==> src/rtl/led_matrix_driver_pkg.sv <==
// Shared constants, command encoding and cell-index helpers for the 3x3 LED matrix driver.
// Cell numbering matches the keypad key code: pos = 3*row + col.
package led_pkg;

  localparam int NUM_ROWS  = 3;
  localparam int NUM_COLS  = 3;
  localparam int NUM_CELLS = 9;
  localparam int POS_W     = 4;

  typedef enum logic [1:0] {
    OP_SET    = 2'b00,
    OP_CLR    = 2'b01,
    OP_TGL    = 2'b10,
    OP_CLRALL = 2'b11
  } wr_op_e;

  typedef logic [NUM_CELLS-1:0] pattern_t;

  function automatic logic [POS_W-1:0] cell_idx(input logic [1:0] r, input logic [1:0] c);
    return POS_W'(r) * POS_W'(NUM_COLS) + POS_W'(c);
  endfunction

  function automatic logic pos_valid(input logic [POS_W-1:0] pos);
    return pos < POS_W'(NUM_CELLS);
  endfunction

endpackage

==> src/rtl/led_matrix_driver_if.sv <==
// Command port between the game logic (master) and the LED matrix driver (slave).
// The slave reports the live lamp pattern and a rejected-command pulse back.
interface led_matrix_driver_if;
  import led_pkg::*;

  logic             wr_en;
  wr_op_e           wr_op;
  logic [POS_W-1:0] wr_pos;
  pattern_t         pattern;
  logic             wr_err;

  modport master (
    output wr_en, wr_op, wr_pos,
    input  pattern, wr_err
  );

  modport slave (
    input  wr_en, wr_op, wr_pos,
    output pattern, wr_err
  );

endinterface

==> src/rtl/led_matrix_driver_scan_timer.sv <==
// Column-slot timebase: prescaler over SCAN_DIV clocks, slot counter 0..2, and a
// one-cycle frame_start pulse in the cycle after the last slot wraps back to 0.
module scan_timer
  import led_pkg::*;
#(
  parameter  int SCAN_DIV = 16666,
  localparam int QW       = $clog2(SCAN_DIV)
) (
  input  logic          clk,
  input  logic          reset,
  output logic [QW-1:0] prescale,
  output logic [1:0]    slot,
  output logic          frame_start
);

  localparam logic [QW-1:0] PRESCALE_LAST = QW'(SCAN_DIV - 1);
  localparam logic [1:0]    SLOT_LAST     = 2'(NUM_COLS - 1);

  logic wrap;

  assign wrap = (prescale == PRESCALE_LAST);

  // NOTE: state registers use non-blocking assignments so every flop samples
  // the pre-edge values, independent of statement order.
  always_ff @(posedge clk or negedge reset) begin
    if (!reset) begin
      prescale    <= '0;
      slot        <= '0;
      frame_start <= 1'b0;
    end else begin
      frame_start <= wrap && (slot == SLOT_LAST);
      if (wrap) begin
        prescale <= '0;
        slot     <= (slot == SLOT_LAST) ? 2'd0 : slot + 2'd1;
      end else begin
        prescale <= prescale + 1'b1;
      end
    end
  end

endmodule

==> src/rtl/led_matrix_driver.sv <==
// 3x3 LED matrix driver: lamp pattern register with set/clear/toggle/clear-all commands,
// column-multiplexed onto active-low columns and active-high rows with blanking and blink.
module led_matrix_driver
  import led_pkg::*;
#(
  parameter int SCAN_DIV     = 16666,
  parameter int BLANK_CYC    = 64,
  parameter int BLINK_FRAMES = 250
) (
  input  logic                clk,
  input  logic                reset,
  led_matrix_driver_if.slave  cmd,
  input  logic                blink_en,
  output logic [NUM_COLS-1:0] column,
  output logic [NUM_ROWS-1:0] row,
  output logic                frame_start
);

  localparam int QW = $clog2(SCAN_DIV);
  localparam int BW = $clog2(BLINK_FRAMES + 1);

  localparam logic [QW-1:0] BLANK_END  = QW'(BLANK_CYC);
  localparam logic [BW-1:0] BLINK_LAST = BW'(BLINK_FRAMES - 1);

  logic [QW-1:0]       prescale;
  logic [1:0]          slot;
  pattern_t            pattern_q;
  pattern_t            pattern_next;
  logic                err_q;
  logic                err_next;
  logic [BW-1:0]       blink_cnt;
  logic                phase;
  logic                blank;
  logic                lamp_on;
  logic [NUM_COLS-1:0] column_next;
  logic [NUM_ROWS-1:0] row_next;

  scan_timer #(
    .SCAN_DIV (SCAN_DIV)
  ) u_scan_timer (
    .clk         (clk),
    .reset       (reset),
    .prescale    (prescale),
    .slot        (slot),
    .frame_start (frame_start)
  );

  assign cmd.pattern = pattern_q;
  assign cmd.wr_err  = err_q;

  // NOTE: every signal written here gets a default first, so no path through
  // the block can leave a value held and infer a latch.
  always_comb begin
    pattern_next = pattern_q;
    err_next     = 1'b0;
    if (cmd.wr_en) begin
      if (cmd.wr_op == OP_CLRALL) begin
        pattern_next = '0;
      end else if (!pos_valid(cmd.wr_pos)) begin
        err_next = 1'b1;
      end else begin
        case (cmd.wr_op)
          OP_SET:  pattern_next[cmd.wr_pos] = 1'b1;
          OP_CLR:  pattern_next[cmd.wr_pos] = 1'b0;
          OP_TGL:  pattern_next[cmd.wr_pos] = ~pattern_q[cmd.wr_pos];
          default: pattern_next = pattern_q;
        endcase
      end
    end
  end

  always_ff @(posedge clk or negedge reset) begin
    if (!reset) begin
      pattern_q <= '0;
      err_q     <= 1'b0;
    end else begin
      pattern_q <= pattern_next;
      err_q     <= err_next;
    end
  end

  // With blink disabled the counter parks at 0 and phase at 1, so re-enabling
  // always gives a full BLINK_FRAMES lit period before the first dark one.
  always_ff @(posedge clk or negedge reset) begin
    if (!reset) begin
      blink_cnt <= '0;
      phase     <= 1'b1;
    end else if (!blink_en) begin
      blink_cnt <= '0;
      phase     <= 1'b1;
    end else if (frame_start) begin
      if (blink_cnt == BLINK_LAST) begin
        blink_cnt <= '0;
        phase     <= ~phase;
      end else begin
        blink_cnt <= blink_cnt + 1'b1;
      end
    end
  end

  always_comb begin
    blank       = (prescale < BLANK_END);
    lamp_on     = phase || !blink_en;
    column_next = blank ? '1 : ~(3'b001 << slot);
    row_next    = '0;
    for (int r = 0; r < NUM_ROWS; r++) begin
      row_next[r] = !blank && pattern_q[cell_idx(2'(r), slot)] && lamp_on;
    end
  end

  // Drive pins straight from flops so the strobes are glitch-free.
  always_ff @(posedge clk or negedge reset) begin
    if (!reset) begin
      column <= '1;
      row    <= '0;
    end else begin
      column <= column_next;
      row    <= row_next;
    end
  end

endmodule
==> src/flat_wrapper.sv <==
// flat-port wrapper written by rule: the top's interface ports become plain ports
module led_matrix_driver_flat import led_pkg::*;
#(
  parameter int SCAN_DIV     = 16666,
  parameter int BLANK_CYC    = 64,
  parameter int BLINK_FRAMES = 250
)
  (clk, reset, blink_en, column, row, frame_start, cmd_wr_en, cmd_wr_op, cmd_wr_pos, cmd_pattern, cmd_wr_err);
  led_matrix_driver_if cmd_i ();
  input  logic clk;
  input  logic reset;
  input  logic blink_en;
  output logic [NUM_COLS-1:0] column;
  output logic [NUM_ROWS-1:0] row;
  output logic frame_start;
  input wire logic [$bits(cmd_i.wr_en)-1:0] cmd_wr_en;
  input wire logic [$bits(cmd_i.wr_op)-1:0] cmd_wr_op;
  input wire logic [$bits(cmd_i.wr_pos)-1:0] cmd_wr_pos;
  output wire logic [$bits(cmd_i.pattern)-1:0] cmd_pattern;
  output wire logic [$bits(cmd_i.wr_err)-1:0] cmd_wr_err;
  assign cmd_i.wr_en = cmd_wr_en;
  assign cmd_i.wr_op = cmd_wr_op;
  assign cmd_i.wr_pos = cmd_wr_pos;
  assign cmd_pattern = cmd_i.pattern;
  assign cmd_wr_err = cmd_i.wr_err;
  led_matrix_driver #(.SCAN_DIV(SCAN_DIV), .BLANK_CYC(BLANK_CYC), .BLINK_FRAMES(BLINK_FRAMES)) u_core (.clk(clk), .reset(reset), .cmd(cmd_i), .blink_en(blink_en), .column(column), .row(row), .frame_start(frame_start));
endmodule
==> config.mk <==
export PLATFORM = ihp-sg13g2
export DESIGN_NAME = led_matrix_driver_flat
export DESIGN_NICKNAME = d
export VERILOG_FILES = /design/src/rtl/led_matrix_driver_pkg.sv /design/src/rtl/led_matrix_driver_if.sv /design/src/rtl/led_matrix_driver_scan_timer.sv /design/src/rtl/led_matrix_driver.sv /design/src/flat_wrapper.sv
export SDC_FILE = /design/constraint.sdc
export NUM_CORES = 1
export LEC_CHECK = 0
export ABC_AREA = 1
export BUFFER_PORTS_ARGS = -buffer_cell sg13g2_buf_2
export CORE_MARGIN = 20
export CORE_UTILIZATION = 40
export DETAILED_ROUTE_END_ITERATION = 7
export GPL_TIMING_DRIVEN = 0
export HOLD_SLACK_MARGIN = 0.06
export SETUP_SLACK_MARGIN = 0.1
export SYNTH_ARGS = -nofsm -noshare
export SYNTH_HDL_FRONTEND = slang
export SYNTH_SLANG_ARGS = --single-unit
==> constraint.sdc <==
create_clock -name clk -period 1.99 [get_ports clk]
set_input_delay 0.199 -clock clk [delete_from_list [all_inputs] [get_ports clk]]
set_output_delay 0.199 -clock clk [all_outputs]
set_load 0.01 [all_outputs]
# Yosys cells after proc, flatten, opt, wreduce, memory -nomap -nowiden
# Cells that the tools add are included.
[word_totals] regBits=43 in_bits=10 out_inout_bits=17 wordCells=78
[classes] addsub=5 order_cmp=7 eq_ne=8 shifts=1 n_mux=26 bitwise_logic=6 n_reduce_logical=16
[ops] operator="$pmux 9 s3" n=1
[ops] operator="$mux 8" n=3
[ops] operator="$mux 9" n=2
[ops] operator="$add 15x1->15 const B" n=1
[ops] operator="$eq 15x15->1 const B" n=1
[ops] operator="$lt 15x7->1 const B" n=1
[ops] operator="$lt 4x5->1 const B" n=3
[ops] operator="$mux 15" n=1
[ops] operator="$bmux 1 s4" n=3
[ops] operator="$mux 1" n=11
[ops] operator="$and 9x9->9" n=1
[ops] operator="$bwmux 9" n=1
[ops] operator="$not 9->9" n=1
[ops] operator="$or 9x9->9" n=1
[ops] operator="$add 8x1->8 const B" n=1
[ops] operator="$eq 8x8->1 const B" n=1
[ops] operator="$logic_and 1x1->1" n=8
[ops] operator="$eq 2x2->1 const B" n=3
[ops] operator="$lt 2x5->1 const B" n=1
[ops] operator="$add 3x2->4 const A" n=1
[ops] operator="$demux 1 s4" n=1
[ops] operator="$ge 4x1->1 const B" n=1
[ops] operator="$lt 4x4->1 const B" n=1
[ops] operator="$ne 2x1->1 const B" n=2
[ops] operator="16 further kinds" n=18

# Logic depth before layout (Yosys ltp)
[depth] depth_word=9 mapped_depth=12 depth_no_buf=12

# Modules after synthesis
# A second synthesis with hierarchy kept.
[unflattened] hier_cells=270 area_unflattened_um2=4011.5
[by_module_without_submodules] module="led_matrix_driver" instances=1 cells_each=192 area_per_inst_um2=2585.4 seq_area_each_um2=1224.7
[by_module_without_submodules] module="scan_timer" instances=1 cells_each=78 area_per_inst_um2=1426.1 seq_area_each_um2=881.8

# Least setup slack after synthesis
# Ideal clock, no wire load.
[synth_path] kind="flip-flop to flip-flop" from="register u_core.u_scan_timer.prescale[0]" to="register u_core.u_scan_timer.prescale[14]" setup_ns=0.119 arrival_time_ns=1.179 t_required_ns=1.871 setup_slack_ns=0.692 stages_incl_launch_ff=10 path_buffers=0 synth_period_minus_slack_ns=1.298 path_cell_list="dfrbpq_1 nand2_2 nor2b_2 nand4_1 nor3_2 nand3_1 nor3_2 nand2_1 nand2_1 nor2b_2"
[synth_via] elab_chain_len=2 elab_cells_between_ends=3 classes_between="add/sub (1); eq/ne (1); mux (1)"
[synth_rtl] item="from (decl)" line_no="led_matrix_driver_scan_timer.sv:11" text="output logic [QW-1:0] prescale,"
[synth_rtl] item="from (signal assigned)" line_no="led_matrix_driver_scan_timer.sv:36" text="prescale <= prescale + 1'b1;"
[synth_rtl] item="$add 15x1->15 / $eq 15x15->1 (equally long branches)" line_no="led_matrix_driver_scan_timer.sv:36, led_matrix_driver_scan_timer.sv:21"
[synth_rtl] item="$mux 15 *" line_no="led_matrix_driver_scan_timer.sv:32" text="if (wrap) begin"
# Mark *: on every way between the ends. The rest lies on a longest branch, timed or not.
# A chain may end at the register's enable or synchronous reset.

# Final worst setup path
[layout_path] from="register u_core.u_scan_timer.prescale[1]" to="register u_core.u_scan_timer.prescale[14]"
# Same word-level chain as after synthesis.

==> run summary <==
Drt total wl: 6290 um
Top cell type's share of synthesized area: 53.8%
Period utilisation layout: 77.4%
Final-report hold violation count: 0
Worst setup SP type: flip-flop
Simple-gate share of the synthesized area: 31.3%
Top cells by area, synth: dfrbpq_1 54%, nand2_1 10%, nor2_1 10%
Global-route wire length before repair: 10,300 um
Core region area: 0.00930 mm^2
Syn. warnings: 1
Core Util, Final: 47.0%
Antenna Nets Post-Route: 0
Crit. End Element: flip-flop
Area of the multi-input gates: 0.00157 mm^2
Post_cts resized: 0
Routed WL per cell: 19.7 um
Gr usage total: 4.75%
Syn Area/Cell: 14.5 um^2
Row Count: 25
Unique masters post-synth: 21
Synth cell count leaders: 55 x nand2_1, 55 x nor2_1, 43 x dfrbpq_1
Largest net degree at the start of global routing: 9
Lkg Pwr: 321 nW
Max_cap viols: 0
Final setup TNS: 0 ps
Critical path depth: 9
CP max-delay cell: dfrbpq_1
Total grt overflow: 0
Least-Margin Pin Slew: 229 ps
Fraction of the mapped netlist area in compound gates: 6.48%
Reg2Reg Launch Point: u_core.u_scan_timer.prescale[1]
#FFs+latches synth: 43
Chip Width: 139 um
Dpl ws: 466 ps
Req. time, crit path: 2100 ps
Final instance area: 0.00437 mm^2
Final worst path period need: 1540 ps
Cell breakdown of the critical path: nand2_2, nor2b_2, nand4_1, nor3_2, nand3_1, nor3_2, nand2_1, nand2_1, nor2b_2
Clk pwr share: 21.4%
Antenna violations before repair: 0
Fmax: 649 MHz
Final clock skew: 5.32 ps
Critical Path AT: 1650 ps
Total number of vias: 1,804
Htree depth: 3
DR iter-0 viols: 60
Drt pass-1 iters: 4
Vias per cell: 5.66
# diodes: 0
Non-Filler Instances: 319
Share of layout cells above drive strength 1: 12.5%
Final Net Count: 326
Worst Path Buf+Inv: 0
Final GP Congestion: 0.509
Cell count after placement: 305
PD cells: 387 mW/mm^2
Most used flip-flop cell after synthesis: dfrbpq_1
Worst setup margin: 450 ps
WHS: 167 ps
Max-slew violations: 0
Seq. cell area: 0.00211 mm^2
R2R Path End: u_core.u_scan_timer.prescale[14]
Max incr delay on CP: 230 ps
Setup Viol. Count Final: 0
Area growth, synth to finish: 11.5%
Sw Share: 16.2%
Overall power: 1.69 mW
Mapped cell area: 0.00392 mm^2
CTS Root Cell: buf_4
Placed inst area: 0.00421 mm^2
Die area: 0.0193 mm^2
Reg2Reg Depth: 9
Max-fanout violation count: 0
Die Ht: 139 um
TAP cells: 0
DR DRC count: 0
Comb pwr share: 6.2%
Clock slew at reported path FFs: 40 ps
Initial Utilization: 42.1%
Sw power: 0.274 mW
Crit-path leading delay family: simple AND/OR/NAND/NOR gates
Status: complete, no violations
Worst Setup EP: u_core.u_scan_timer.prescale[14]
Register-to-Register Setup Slack: 450 ps
CTS tree: done
Max-Slew Margin vs Limit: 90.9%
Maximum VDD drop: 3.08 mV
Hold crit path type: in -> reg
Internal Dissipation: 1.42 mW
# fillers: 573
Reg power frac: 72.4%
CTS Sinks: 43
XOR/XNOR Fraction of Synth Area: 2.22%
Mux cell area share after synthesis: 0%
Critical path class: reg -> reg
Setup crit start: u_core.u_scan_timer.prescale[1]
Post-synth top area cell: dfrbpq_1
Largest family of logic cells by synthesized area: simple AND/OR/NAND/NOR gates
Clock Path Buffers: 2
Dpl hpwl: 4960 um
I/O Pins: 27
Clock latency on the worst-skew pair: 220 ps
# Post-CTS Setup Buffers: 0
Vias in the first global route: 1,780
Port Buffer Count: 26
Synthesized net count: 281
RSZ-0062 raised after global routing: false
Post-Synthesis Cells: 271
Total CTS buffers: 9
Post-synthesis sequential area ratio: 53.8%
CP max FO: 4
Cts hold-fix bufs: 0
-- logic make-up after synthesis --
group / count (synthesis)
and+or+nand+nor: 153
buffers and inverters: 44
DFF: 43
AOI/OAI and AO/OA: 25
xor gates and xnor gates: 6
-- area by class of cell --
cell class                 instances  area share (%)
buffer                             2           0.332
clock buffer                       9            2.99
clock inverter                     5           0.623
inverter                          42            5.23
multi-input combinational        184            35.9
sequential                        43            48.2
timing repair buffer              34            6.73
-- placed cells by master, fill, tap and decap left out --
cell	instances
nor2_1	55
nand2_1	55
inv_1	47
dfrbpq_1	43
buf_2	26
nor3_1	14
nand3_1	11
buf_1	10
a22oi_1	9
buf_4	9
o21ai_1	7
a21oi_1	6
nor2b_1	5
nand4_1	4
xnor2_1	4
a21o_1	3
nor2b_2	2
nor3_2	2
xor2_1	2
nor4_1	2
nand2_2	1
and2_1	1
and3_1	1
-- power by group through the flow --
stage | clock, mW | combinational (mW) | sequential [mW]
4_1_cts | 0.380 | 0.108 | 1.22
6_report | 0.362 | 0.106 | 1.22
5_1_grt | 0.410 | 0.120 | 1.23
3_3_place_gp | 0 | 0.102 | 1.24
2_1_floorplan | 0 | 0.0480 | 1.24
3_5_place_dp | 0 | 0.108 | 1.24
-- routing by layer --
| layer | vias to the layer above | routed length [um] | global-route usage (%) |
|---|---|---|---|
| Metal1 | 983 | - | - |
| Metal2 | 803 | 3160 | 11.6 |
| Metal3 | 18 | 3030 | 7.85 |
| Metal4 | 0 | 96 | 0 |
| Metal5 | - | 0 | 0 |
-- sequential cells by signal, summed over array words and instances, names as in the netlist --
signal / cells
u_core.cmd.pattern: 9
u_core.blink_cnt: 8
u_core.row: 3
u_core.u_scan_timer.prescale: 15
u_core.u_scan_timer.frame_start: 1
u_core.phase: 1
u_core.u_scan_timer.slot: 2
u_core.column: 3
u_core.cmd.wr_err: 1
-- worst register-to-register path, stage by stage (launching register included) --
cell and delay, ps:
dfrbpq_1 230, nand2_2 90, nor2b_2 90, nand4_1 210, nor3_2 190, nand3_1 220
nor3_2 180, nand2_1 80, nand2_1 40, nor2b_2 90
-- how the worst min path moves through the flow --
stage,from,end,cells after the start
finish,cmd_wr_en,u_core.cmd.wr_err,3
global route,cmd_wr_en,u_core.cmd.wr_err,3
CTS,cmd_wr_en,u_core.cmd.wr_err,3
detailed placement,u_core.u_scan_timer.prescale[11],u_core.u_scan_timer.prescale[11],1
global placement,u_core.u_scan_timer.prescale[11],u_core.u_scan_timer.prescale[11],1
floorplan,u_core.u_scan_timer.prescale[11],u_core.u_scan_timer.prescale[11],1
(Power assumes the default switching activity.)
